<file path="config.mk">
export PLATFORM = asap7
export DESIGN_NAME = onehot_sel_decoder
export DESIGN_NICKNAME = d
export VERILOG_FILES = /design/src/rtl/onehot_sel_pkg.sv /design/src/rtl/onehot_dec.sv /design/src/rtl/onehot_sel_decoder.sv
export SDC_FILE = /design/constraint.sdc
export NUM_CORES = 1
export LEC_CHECK = 0
export ABC_AREA = 1
export BUFFER_PORTS_ARGS = -buffer_cell BUFx2_ASAP7_75t_R
export CAP_MARGIN = 5
export CELL_PAD_IN_SITES_DETAIL_PLACEMENT = 1
export CELL_PAD_IN_SITES_GLOBAL_PLACEMENT = 1
export CORE_MARGIN = 1
export CORE_UTILIZATION = 48
export CORNER = WC
export CTS_BUF_LIST = BUFx4_ASAP7_75t_R
export DETAILED_ROUTE_END_ITERATION = 16
export PLACE_DENSITY_LB_ADDON = 0.1
export SLEW_MARGIN = 15
export SYNTH_ARGS = -nofsm -noshare
export SYNTH_HDL_FRONTEND = slang
export SYNTH_SLANG_ARGS = --single-unit
</file>
<file path="constraint.sdc">
# times in ps, capacitances in fF
create_clock -name clk -period 620 [get_ports clk]
set_clock_uncertainty 10 [all_clocks]
set_input_delay 31 -clock clk [delete_from_list [all_inputs] [get_ports clk]]
set_output_delay 31 -clock clk [all_outputs]
set_load 1 [all_outputs]
</file>
<file path="src/rtl/onehot_sel_pkg.sv">
// Shared types and limits for the one-hot selection decoder.
// Holds the output-register state encoding and the maximum supported condition count.
package onehot_sel_pkg;

  localparam int MAX_N = 32;

  typedef enum logic {
    EMPTY = 1'b0,
    FULL  = 1'b1
  } state_t;

endpackage

</file>
<file path="src/rtl/onehot_dec.sv">
// Combinational index-to-one-hot decode with out-of-range flag; zero latency, no flow control.
// An index at or beyond N decodes to all-zero so downstream never sees a phantom selection.
module onehot_dec #(
  parameter int N     = 8,
  parameter int IDX_W = $clog2(N)
) (
  input  logic [IDX_W-1:0] idx,
  input  logic             none,
  output logic [N-1:0]     onehot,
  output logic             range_err
);

  always_comb begin
    onehot = '0;
    for (int i = 0; i < N; i++) begin
      onehot[i] = !none && (32'(idx) == i);
    end
  end

  assign range_err = !none && (32'(idx) >= N);

endmodule

</file>
<file path="src/rtl/onehot_sel_decoder.sv">
// Registered one-hot selection decoder: 1-cycle latency, single-entry valid/ready stage at full throughput.
// Holds the word while out_ready is low; ONEHOT_SEL_CHECK_EN adds the chk_err integrity monitor.
module onehot_sel_decoder
  import onehot_sel_pkg::*;
#(
  parameter int N     = 8,
  parameter int IDX_W = $clog2(N)
) (
  input  logic             clk,
  input  logic             rst_n,
  input  logic             in_valid,
  output logic             in_ready,
  input  logic [IDX_W-1:0] in_idx,
  input  logic             in_none,
  output logic             out_valid,
  input  logic             out_ready,
  output logic [N-1:0]     out_onehot,
  output logic             out_none,
  output logic             err_range,
`ifdef ONEHOT_SEL_CHECK_EN
  output logic             chk_err,
`endif
  output logic [15:0]      xfer_cnt
);

  if (N < 2 || N > MAX_N) begin : g_bad_n
    $error("onehot_sel_decoder: N out of supported range");
  end

  state_t         state;
  state_t         state_nxt;
  logic           in_xfer;
  logic           out_xfer;
  logic [N-1:0]   dec_onehot;
  logic           dec_range_err;

  onehot_dec #(
    .N     (N),
    .IDX_W (IDX_W)
  ) u_dec (
    .idx       (in_idx),
    .none      (in_none),
    .onehot    (dec_onehot),
    .range_err (dec_range_err)
  );

  assign in_xfer  = in_valid && in_ready;
  assign out_xfer = out_valid && out_ready;

  always_ff @(posedge clk or negedge rst_n) begin
    if (!rst_n) state <= EMPTY;
    else        state <= state_nxt;
  end

  always_comb begin
    state_nxt = state;
    case (state)
      EMPTY:   if (in_xfer) state_nxt = FULL;
      FULL:    if (out_xfer && !in_xfer) state_nxt = EMPTY;
      default: state_nxt = EMPTY;
    endcase
  end

  always_comb begin
    out_valid = (state == FULL);
    in_ready  = !out_valid || out_ready;
  end

  always_ff @(posedge clk or negedge rst_n) begin
    if (!rst_n) begin
      out_onehot <= '0;
      out_none   <= 1'b0;
      err_range  <= 1'b0;
      xfer_cnt   <= '0;
    end else begin
      if (in_xfer) begin
        out_onehot <= dec_onehot;
        out_none   <= in_none;
        if (dec_range_err) err_range <= 1'b1;
      end
      if (out_xfer) xfer_cnt <= xfer_cnt + 16'd1;
    end
  end

`ifdef ONEHOT_SEL_CHECK_EN
  // A presented word must be one-hot or zero, and a "no match" word must be zero.
  logic bad_word;
  assign bad_word = out_valid &&
                    (((out_onehot & (out_onehot - {{(N-1){1'b0}}, 1'b1})) != '0) ||
                     (out_none && (out_onehot != '0)));

  always_ff @(posedge clk or negedge rst_n) begin
    if (!rst_n)        chk_err <= 1'b0;
    else if (bad_word) chk_err <= 1'b1;
  end

  a_word_ok: assert property (@(posedge clk) disable iff (!rst_n) !bad_word);
`endif

endmodule

</file>
======== Word-level counts from Yosys, hierarchy flattened ========
Cells that the tools add are included.
storage, ports and cells
  output and inout bits ................... 28
  flip-flop bits (word level) ............. 26
operators by class
  multiplexer cells ....................... 3
  bitwise gates (word level) .............. 1
  reductions and logical operators ........ 16
  $add $sub $neg .......................... 1
  eq/ne operators ......................... 7
operator list
  kind                                                  number
  adder 16 x 1 -> 16 bit (second input constant)        1
  equality test 3 bit (second input constant)           4
  logical AND 1 bit                                     11
  equality test 3 x 2 -> 1 bit (second input constant)  2
  equality test 3 x 1 -> 1 bit (second input constant)  1
  zero test 1 bit                                       3
  zero test 3 bit                                       1
  two-way mux 1 bit                                     2
  one-hot mux 1 bit (2 select lines)                    1
  logical OR 1 bit                                      1
  NOT 1 bit                                             1

======== Depth between registers and ports, before layout ========
Gate-level depths: netlist of run 1.
  depth after elaboration ................. 7
  mapped depth ............................ 7

======== Modules after synthesis ========
Synthesis of run 1 repeated with hierarchy kept, for this count alone.
unflattened totals
  cell total of the unflattened synthesis .. 175
  area, all modules ....................... 24.057 µm²
modules (own cells, without submodules)
  module              instances  cells an instance  area each (µm²)  sequential area each (µm²)
  onehot_sel_decoder  1          153                22.191           10.235
  onehot_dec          1          22                 1.866            0.000

======== Worst setup path before layout of run 1 ========
OpenSTA, ideal clock, no wires.
  path kind ............................... register -> register
  start ................................... reg state, in the netlist out_valid
  end ..................................... reg xfer_cnt[6]
  stages on the path, launching flop included .. 6
  setup slack ............................. 271.2 ps
  clock period less this slack ............ 348.8 ps
  setup time .............................. 34.3 ps
  arrival time ............................ 304.5 ps
  buffers on the path ..................... 0
  cell sequence ........................... DFFASRHQNx1 > NOR2x2 > NAND2x2 > NOR2x2 > AND2x4 > XOR2x2
between the ends
  longest elaborated chain between the ends .. 1
RTL lines
  item                    RTL line                  text
  from (decl)             onehot_sel_decoder.sv:30  state_t state;
  from (signal assigned)  onehot_sel_decoder.sv:52  else state <= state_nxt;
  logical AND 1 bit       onehot_sel_decoder.sv:48  assign out_xfer = out_valid && out_ready;
  to (signal assigned)    onehot_sel_decoder.sv:81  if (out_xfer) xfer_cnt <= xfer_cnt + 16'd1;
  to (decl)               onehot_sel_decoder.sv:23  output logic [15:0] xfer_cnt
Every way passes these cells.
A chain may end at the register's enable or synchronous reset.

======== Worst setup path in the final report of run 1 ========
Same ends and word-level chain as after synthesis.

==> Implementation_results.wiki, run 1 <==
{| class="wikitable"
! Metric !! Value
|-
| Status || complete, no violations
|-
| Gate count after technology mapping || ~160
|-
| Num rows || 24
|-
| Clock network fraction of total power || about 17%
|-
| R2r startpoint || out_valid
|-
| First-pass GRT wire length || roughly 660 um
|-
| Post-DR wirelength/cell || approximately 1.5 um
|-
| Number of buffers inserted for hold repair after clock tree synthesis || 4
|-
| RSZ-0062 raised after global routing || no
|-
| Buffer depth of the longest clock path || 2
|-
| Startpoint type of the worst setup path || flop
|-
| End of the worst register-to-register path || xfer_cnt[6]
|-
| Final core occ || 62.5%
|-
| Transition time at the pin with the least slew margin || between 150 and 200 ps
|-
| Number of clock buffers inserted by TritonCTS || 3
|-
| Main area contributors after synthesis || DFFASRHQNx1_ASAP7_75t_R, NOR2x1_ASAP7_75t_R, XOR2x2_ASAP7_75t_R, INVx1_ASAP7_75t_R, NAND3x1_ASAP7_75t_R
|-
| Data required, critical path || ~660 ps
|-
| Kind of end point of the critical path || flop
|-
| Total internal power || 67.1 uW
|-
| Setup Viol. Count Final || 0
|-
| Crit path arrival time || slightly above 400 ps
|-
| Iteration-0 DRC count of the detailed router || 14
|-
| Number of top-level design ports || 36
|-
| Die H || just under 9 um
|-
| Setup repair bufs after CTS || 0
|-
| Post-detailed-placement half-perimeter wirelength || about 320 um
|-
| Core outline area || between 40 and 50 sq um
|-
| TritonCTS clock tree || built
|-
| Clock period minus worst slack || between 300 and 400 ps
|-
| Htree depth || 1
|-
| Horizontal die dimension || just under 9 um
|-
| P_leak || about 0.25 uW
|-
| Final Hold Violating Endpoints || 0
|-
| Routed Wire Length || between 300 and 400 um
|-
| Unique masters post-synth || 25
|-
| Number of cells traversed by the worst register-to-register path || 5
|-
| Buffers on Ports || 34
|-
| Clk Tree Root Cell || BUFx4_ASAP7_75t_R
|-
| Post-synthesis instance area || 22.1 sq um
|-
| Min-delay src || in_idx[0]
|-
| Peak supply drop || between 0.001 and 0.0015 V
|-
| Vias/cell || 5.40
|-
| Period Utilization, post-route || about three fifths
|-
| Sinks on Clock Net || 26
|-
| Power share of the sequential group || between 40% and 50%
|-
| Critical Path Most Common Cell || NOR2x2_ASAP7_75t_R
|-
| Max-Slew Margin vs Limit || 45.5%
|-
| Class of the most critical setup path || flop to flop
|-
| Post-Place Cell Area || ~27 sq um
|-
| Hold-critical path endpoint || out_onehot[0]
|-
| Area growth from synthesis to layout || 23.6%
|-
| Max-slew violation total from the final report || 0
|-
| Register bit total from synthesis || 26
|-
| Class of the most critical hold timing path || input port to flop
|-
| First-pass iteration count of the detailed router || 4
|-
| Remaining number of nets flagged by the antenna check after routing || 0
|-
| Dominant synthesized flop cell || DFFASRHQNx1_ASAP7_75t_R
|-
| Count of cells resized by post-cts repair || 0
|-
| Aggregate global-route resource usage || 6.70%
|-
| Fraction of registers with async set/reset || between 90% and 100%
|-
| Pre-CTS setup slack || between 200 and 300 ps
|-
| Largest driver fanout on the critical path || 7
|-
| Die ar. || just under 80 sq um
|-
| Antenna cell count || 0
|-
| Slowest stage cell, crit path || DFFASRHQNx1_ASAP7_75t_R
|-
| YS warnings || 1
|-
| Power per cell area || just over 4000 nW/um^2
|-
| Combinational share of power || 40.2%
|-
| Setup_tns || 0 ps
|-
| Peak clock frequency supported by timing || 2700 MHz
|-
| Total of max-cap violations || 0
|-
| Post-synthesis sequential area ratio || between 40% and 50%
|-
| Most used standard cell by instance count after synthesis || INVx1_ASAP7_75t_R
|-
| Switching power || 45.2 uW
|-
| Post-CTS clock slew at the launch and capture registers of the worst setup and hold paths || roughly 41 ps
|-
| Cell breakdown of the critical path || NOR2x2, NAND2x2, NOR2x2, AND2x4, XOR2x2
|-
| Global-route congestion overflow total || 0
|-
| Peak per-stage delay on the critical path || approximately 120 ps
|-
| Final-stage net count || around 230
|-
| Number of global-route vias before repair || about 1500
|-
| Area share of the leading cell type in the synthesized netlist || roughly 45%
|-
| Final setup margin || around 250 ps
|-
| Effective utilization at floorplan || approximately 51%
|-
| Fraction of final layout cells with drive strength greater than 1 || between 30% and 40%
|-
| Slack of the worst reg-to-reg path || between 200 and 250 ps
|-
| Maximum number of pins on one net before global-route repair || 27
|-
| Dominant cell type by area after synthesis || DFFASRHQNx1_ASAP7_75t_R
|-
| Net Sw Frac || approximately 40%
|-
| Cells on Worst Hold Path || 4
|-
| Source-to-sink clock delay at the later pin of the worst-skew pair || around 79 ps
|-
| Mean instance size in the synthesized netlist || approximately 0.14 sq um
|-
| DRC violation count after routing || 0
|-
| Routability cong. || around 0.5
|-
| Area of all placed cells without fillers || roughly 27 sq um
|-
| Overall via count from detail_route || 1448
|-
| Leading cell types by count after synthesis || INVx1_ASAP7_75t_R, DFFASRHQNx1_ASAP7_75t_R, NOR2x1_ASAP7_75t_R
|}
## final cells by class
class	count	area [sq um]
Fill cell	363	16.4
Multi-Input combinational cell	90	10.1
Sequential cell	26	9.86
Timing Repair Buffer	38	2.77
Inverter	35	1.65
Tap cell	48	1.40
Tie cell	27	1.18
Clock buffer	3	0.306
Clock inverter	1	0.0583
## power groups by stage
stage	sequential (uW)	clock [uW]	combinational [uW]
finish	48.1	19.2	45.3
floorplan	48.4	0	33.5
detailed placement	49.2	0	45.1
global placement	49.0	0	44.8
global route	48.7	20.5	48.0
CTS	48.3	19.4	45.8
## state kept, by name (all words and copies together), names as in the netlist
signal and count:
xfer_cnt 16, out_none 1, out_onehot 8, out_valid 1
## layer usage
layer	wire length (um)	global-route usage (%)	up-vias	share of wire (%)
M1	-	-	571	-
M2	161	15.7	767	41
M3	180	12.3	85	45
M4	30	2.04	25	7.6
M5	25	2.86	0	6.3
M6	0	0	0	0
M7	0	0	-	0
## worst max-delay path: cells and delay by family, from the launching register on
| kind | cells | cell delay, ps |
|---|---|---|
| XOR/XNOR | 1 | 47 |
| flip-flops | 1 | 123 |
| AND/OR/NAND/NOR | 4 | 164 |
## worst max path at each step
stage	startpoint	to	slack (ps)	cells after the start
after floorplan	out_valid	xfer_cnt[6]	271	5
after global placement	out_valid	xfer_cnt[6]	262	5
after detailed placement	out_valid	xfer_cnt[6]	254	5
after CTS	out_valid	xfer_cnt[6]	249	5
after global routing	out_valid	xfer_cnt[6]	239	5
final	out_valid	xfer_cnt[6]	250	5
## layout by cell type (no fill, tap or decap), types with 5 or more instances in the layout
cell	instances
OR4x1_ASAP7_75t_R	7
NOR2x2_ASAP7_75t_R	5
BUFx2_ASAP7_75t_R	38
NAND2x1_ASAP7_75t_R	10
XOR2x2_ASAP7_75t_R	11
TIEHIx1_ASAP7_75t_R	26
DFFASRHQNx1_ASAP7_75t_R	26
AO21x1_ASAP7_75t_R	10
INVx1_ASAP7_75t_R	32
NAND3x1_ASAP7_75t_R	8
NOR2x1_ASAP7_75t_R	24
## stage by stage
step / total power [uW] / hold WS [ps] / instances
after CTS: 113 / 2.51 / 268
after global placement: 93.8 / 59.8 / 260
final: 113 / 4.06 / 268
after detailed placement: 94.4 / 61.6 / 260
after global routing: 117 / 3.22 / 268
after floorplan: 81.9 / -7.25 / 181
## cell families (layout without fill, tap and decap cells)
group / after synthesis / in the layout / synth area share [%]
buf+inv: 38 / 77 / 9.29
other cells: 2 / 27 / 0.396
flops: 26 / 26 / 44.6
compound gates: 15 / 15 / 6.53
simple gates: 64 / 64 / 31.2
xor+xnor: 11 / 11 / 7.98
No activity file was read; power rests on OpenSTA's default activity.
==> run 2, diff against run 1 <==
CORE_UTILIZATION = 45   (was 48)
clock period = 370 ps   (was 620 ps; I/O delays follow)
==> Implementation_results.wiki, run 2 (synthesis gave the netlist of run 1 again) <==
{| class="wikitable"
! Metric !! Value
|-
| Registers with the most flip-flops || xfer_cnt x16, out_onehot x8
|-
| Largest driver fanout on the critical path || 17
|-
| Effective utilization at floorplan || between 40 and 50%
|-
| Peak clock frequency supported by timing || around 2900 MHz
|-
| Leading cell type in the layout, fill and taps excluded || BUFx2_ASAP7_75t_R
|-
| Total of max-cap violations || 0
|-
| Class of the most critical hold timing path || input port to async pin
|-
| TritonCTS clock tree || built
|-
| Setup Viol. Count Final || 0
|-
| Post-detailed-placement half-perimeter wirelength || 336 um
|-
| Class of the most critical setup path || flop to flop
|-
| Number of clock buffers inserted by TritonCTS || 3
|-
| Startpoint type of the worst setup path || flop
|-
| Peak supply drop || ~0.0022 V
|-
| Global-route congestion overflow total || 0
|-
| RSZ-0062 raised after global routing || no
|-
| Post-DR wirelength/cell || about 1.5 um
|-
| Overall via count from detail_route || around 1500
|-
| Setup_tns || 0 ps
|-
| Clock period minus worst slack || between 300 and 400 ps
|-
| Number of top-level design ports || 36
|-
| Final Hold Violating Endpoints || 0
|-
| Kind of end point of the critical path || flop
|-
| Top register by number of flip-flops || xfer_cnt
|-
| First-pass iteration count of the detailed router || 2
|-
| Die H || ~9.0 um
|-
| DRC violation count after routing || 0
|-
| Peak per-stage delay on the critical path || roughly 120 ps
|-
| Period Utilization, post-route || between 90 and 100%
|-
| Fillers || about 380
|-
| Number of cells traversed by the worst register-to-register path || 6
|-
| Vias/cell || 5.33
|-
| Routability cong. || 0.539
|-
| Final-stage net count || about 240
|-
| P_leak || around 0.27 uW
|-
| Count of cells resized by post-cts repair || 0
|-
| Critical Path Most Common Cell || NAND2x2_ASAP7_75t_R
|-
| Power per cell area || between 6000 and 7000 nW/um^2
|-
| Max-Slew Margin vs Limit || between 40% and 50%
|-
| Clk Tree Root Cell || BUFx4_ASAP7_75t_R
|-
| Num rows || 25
|-
| Core outline area || 47.0 sq um
|-
| Combined area of the multi-input logic cells || ~10 sq um
|-
| Transition time at the pin with the least slew margin || around 180 ps
|-
| Cell breakdown of the critical path || BUFx6f, INVx5, NAND2x2, NAND2x2, NOR2x1, AO21x1
|-
| Die ar. || approximately 80 sq um
|-
| Slowest stage cell, crit path || DFFASRHQNx1_ASAP7_75t_R
|-
| Buffer depth of the longest clock path || 2
|-
| Iteration-0 DRC count of the detailed router || 19
|-
| Sinks on Clock Net || 26
|-
| Data required, critical path || approximately 440 ps
|-
| Htree depth || 1
|-
| Worst hold slack || 2.61 ps
|-
| Storage element area || 9.86 sq um
|-
| Top library cells by usage in the layout, fill and taps aside || BUFx2_ASAP7_75t_R, INVx1_ASAP7_75t_R, DFFASRHQNx1_ASAP7_75t_R, TIEHIx1_ASAP7_75t_R, NOR2x1_ASAP7_75t_R
|-
| Antenna cell count || 0
|-
| Aggregate global-route resource usage || a little under 7%
|-
| Status || complete, no violations
|-
| Buffers on Ports || 34
|-
| Source-to-sink clock delay at the later pin of the worst-skew pair || ~77 ps
|-
| Routed Wire Length || ~420 um
|-
| Max-slew violation total from the final report || 0
|-
| Post-CTS clock slew at the launch and capture registers of the worst setup and hold paths || between 40 and 50 ps
|-
| Area growth from synthesis to layout || 27.6%
|-
| Crit path arrival time || 415 ps
|-
| Fraction of final layout cells with drive strength greater than 1 || approximately a third
|-
| Number of global-route vias before repair || 1570
|-
| First-pass GRT wire length || roughly 710 um
|-
| Number of flip-flops in the largest register || 16
|-
| Horizontal die dimension || 9.01 um
|-
| Remaining number of nets flagged by the antenna check after routing || 0
|-
| Maximum number of pins on one net before global-route repair || 27
|}
[run 2: cell count changes in the layout (fill, tap and decap cells not counted), sizes merged]
| cell | previous run | this run |
|---|---|---|
| BUF | 41 | 51 |
[run 2: worst max-delay path, delay by kind of cell, from the launching register on]
| kind | cells | cell delay [ps] |
|---|---|---|
| compound gates | 1 | 41 |
| buf+inv | 2 | 55 |
| flops | 1 | 118 |
| simple gates | 3 | 121 |
[run 2: routing by layer]
metal	track usage [%]	vias up	routed length [um]
M7	0	-	0
M6	0	0	0
M5	2.51	0	21
M4	2.14	25	38
M3	13.6	73	206
M2	15.4	802	154
M1	-	591	-
[run 2: area by class of cell]
class                   instances  area share, %
multi-input cells              90           35.9
flip-flops and latches         26           34.9
repair buffers                 48           12.7
inverters                      35           5.84
well taps                      50           5.17
tie cells                      27           4.19
clock buffers                   3           1.09
clock inverters                 1          0.258
[run 2: timing repair]
action	4_1_cts	5_1_grt
hold buffers	11	0
endpoints found under the hold margin	35	0
setup endpoints to repair	0	3
setup buffers	0	1
[run 2: per-stage QoR]
step | util, % | cell area, sq um | setup WS [ps] | total power, uW | instances
detailed placement | 57.2 | 26.9 | 9.95 | 160 | 264
finish | 60.0 | 28.2 | 21.9 | 192 | 280
global route | 60.0 | 28.2 | 10.0 | 200 | 280
floorplan | - | 23.2 | 21.2 | 137 | 181
global placement | 57.2 | 26.9 | 17.0 | 159 | 264
CTS | 59.7 | 28.1 | 3.47 | 193 | 279
[run 2: power by group]
group | switching, uW | internal (uW) | leakage (uW)
combinational | 43.6 | 35.7 | 0.203
sequential | 13.0 | 67.0 | 0.0584
clock | 19.5 | 12.4 | 0.00601
[run 2: final timing paths]
check,slack [ps],endpoint,start
min in group clk,12,out_none,in_valid
max in group asynchronous,304,xfer_cnt[2],rst_n
hold reg to reg,88,xfer_cnt[5],xfer_cnt[5]
setup reg to reg,22,out_onehot[2],out_valid
setup / recovery,22,out_onehot[2],out_valid
hold / removal,3,xfer_cnt[4],rst_n
==> run 3, diff against run 2 <==
CORE_UTILIZATION = 48   (was 45)
CTS_CLUSTER_SIZE = 40   (was not set)
clock period = 410 ps   (was 370 ps; I/O delays follow)
==> Implementation_results.wiki, run 3 (synthesis gave the netlist of run 1 again) <==
{| class="wikitable"
! Metric !! Value
|-
| Status || complete, no violations
|-
| Area growth from synthesis to layout || 25.6%
|-
| Final Hold Violating Endpoints || 0
|-
| Htree depth || 1
|-
| Core outline area || roughly 44 sq um
|-
| Registers with the most flip-flops || xfer_cnt x16, out_onehot x8
|-
| Post-CTS clock slew at the launch and capture registers of the worst setup and hold paths || roughly 43 ps
|-
| Total of max-cap violations || 0
|-
| Number of top-level design ports || 36
|-
| Sinks on Clock Net || 26
|-
| DR WL M4 || between 20 and 30 um
|-
| Final standard cell count with taps included and fillers excluded || approximately 270
|-
| Setup_tns || 0 ps
|-
| First-pass iteration count of the detailed router || 2
|-
| Die H || slightly below 9 um
|-
| Peak clock frequency supported by timing || roughly 2700 MHz
|-
| Power per cell area || around 6200 nW/um^2
|-
| Die ar. || just under 80 sq um
|-
| Period Utilization, post-route || between 80% and 90%
|-
| Largest driver fanout on the critical path || 7
|-
| Buffers on Ports || 34
|-
| Clock period minus worst slack || ~370 ps
|-
| Setup Viol. Count Final || 0
|-
| Overall via count from detail_route || around 1500
|-
| DP Cell Count || 260
|-
| Buffer depth of the longest clock path || 2
|-
| Wire length on M3 || between 200 and 250 um
|-
| Critical Path Most Common Cell || NOR2x2_ASAP7_75t_R
|-
| Routability cong. || ~0.50
|-
| P_leak || about 0.26 uW
|-
| Crit path arrival time || slightly above 400 ps
|-
| Class of the most critical hold timing path || input port to async pin
|-
| DRC violation count after routing || 0
|-
| Effective utilization at floorplan || approximately 51%
|-
| Crit path max-delay family || simple AND/OR/NAND/NOR gates
|-
| Leading cell type in the layout, fill and taps excluded || BUFx2_ASAP7_75t_R
|-
| Kind of end point of the critical path || flop
|-
| Fraction of final layout cells with drive strength greater than 1 || between 30% and 40%
|-
| Global-route congestion overflow total || 0
|-
| First-pass GRT wire length || 690 um
|-
| Top register by number of flip-flops || xfer_cnt
|-
| Cell breakdown of the critical path || NOR2x2, NAND2x2, NOR2x2, AND2x4, XOR2x2
|-
| RSZ-0062 raised after global routing || no
|-
| Setup repair bufs after CTS || 0
|-
| Startpoint type of the worst setup path || flop
|-
| Number of flip-flops in the largest register || 16
|-
| Number of global-route vias before repair || approximately 1500
|-
| Data required, critical path || 454 ps
|-
| Source-to-sink clock delay at the later pin of the worst-skew pair || between 70 and 80 ps
|-
| Slowest stage cell, crit path || DFFASRHQNx1_ASAP7_75t_R
|-
| Routed length on M2 || roughly 170 um
|-
| Post-detailed-placement half-perimeter wirelength || around 330 um
|-
| Routed Wire Length || between 400 and 500 um
|-
| Class of the most critical setup path || flop to flop
|-
| Post-DR wirelength/cell || around 1.5 um
|-
| Vias/cell || 5.51
|-
| Remaining number of nets flagged by the antenna check after routing || 0
|-
| Antenna cell count || 0
|-
| Final-stage net count || between 200 and 250
|-
| Max-Slew Margin vs Limit || between 40% and 50%
|-
| Transition time at the pin with the least slew margin || 176 ps
|-
| Aggregate global-route resource usage || under 10%
|-
| Top library cells by usage in the layout, fill and taps aside || BUFx2_ASAP7_75t_R, INVx1_ASAP7_75t_R, DFFASRHQNx1_ASAP7_75t_R, TIEHIx1_ASAP7_75t_R, NOR2x1_ASAP7_75t_R
|-
| Peak supply drop || between 0.0015 and 0.002 V
|-
| Number of clock buffers inserted by TritonCTS || 3
|-
| Peak per-stage delay on the critical path || about 120 ps
|-
| Worst path buffer plus inverter count || 0
|-
| Iteration-0 DRC count of the detailed router || 9
|-
| Clk Tree Root Cell || BUFx4_ASAP7_75t_R
|-
| Max-slew violation total from the final report || 0
|-
| TritonCTS clock tree || built
|-
| Maximum number of pins on one net before global-route repair || 27
|-
| Count of cells resized by post-cts repair || 0
|-
| Num rows || 24
|-
| Horizontal die dimension || 8.79 um
|}
-- run 3: cell types whose count changed in the layout (fill, tap and decap cells not counted), sizes merged --
cell  before  now
BUF       51   47
-- run 3: path summary, 6_finish.rpt --
kind	depth (start not counted)	start	to	slack (ps)
worst max-delay path	5	out_valid	xfer_cnt[6]	43
worst min-delay path	3	rst_n	xfer_cnt[14]	0.3
worst max register to register	5	out_valid	xfer_cnt[6]	43
worst min register to register	1	xfer_cnt[5]	xfer_cnt[5]	90
max in group asynchronous	3	rst_n	out_onehot[0]	344
min in group clk	4	out_ready	out_valid	5
-- run 3: final cells by class --
cell class | count | area [sq um]
sequential | 26 | 9.86
clock inverter | 1 | 0.0583
timing repair buffer | 44 | 3.21
fill | 374 | 16.0
tie | 27 | 1.18
tap | 48 | 1.40
clock buffer | 3 | 0.306
inverter | 35 | 1.65
multi-input combinational | 90 | 10.1
-- run 3: power by group --
group          internal [uW]  leakage (uW)  switching, uW
Combinational           30.6         0.196           38.8
Sequential              60.5        0.0584           12.5
Clock                   10.9       0.00566           17.9
-- run 3: timing repair --
action,CTS,global route
endpoints found under the setup margin,0,0
hold buffers,10,0
hold endpoints to repair,35,0
-- run 3: stage by stage --
step | setup slack [ps] | hold slack (ps) | utilization (%) | power (uW) | area [sq um]
after CTS | 41.9 | 0.853 | 63.5 | 173 | 27.8
after floorplan | 61.2 | -17.7 | - | 124 | 23.2
after detailed placement | 45.0 | 50.6 | 61.0 | 143 | 26.7
after global placement | 51.8 | 49.3 | 61.0 | 142 | 26.7
after global routing | 30.8 | 4.91 | 63.5 | 178 | 27.8
final | 42.7 | 0.253 | 63.5 | 171 | 27.8
-- run 3: metal layers --
layer,vias to the layer above,part of all wire (%),global-route usage (%)
M1,583,-,-
M2,833,40,16.0
M3,74,50,14.0
M4,20,6.3,1.77
M5,0,4.1,2.24
M6,0,0,0
M7,-,0,0
-- run 3: worst reg2reg max path: stages, from the launching register on --
cell,delay [ps]
DFFASRHQNx1_ASAP7_75t_R,122
NOR2x2_ASAP7_75t_R,57
NAND2x2_ASAP7_75t_R,39
NOR2x2_ASAP7_75t_R,32
AND2x4_ASAP7_75t_R,37
XOR2x2_ASAP7_75t_R,48
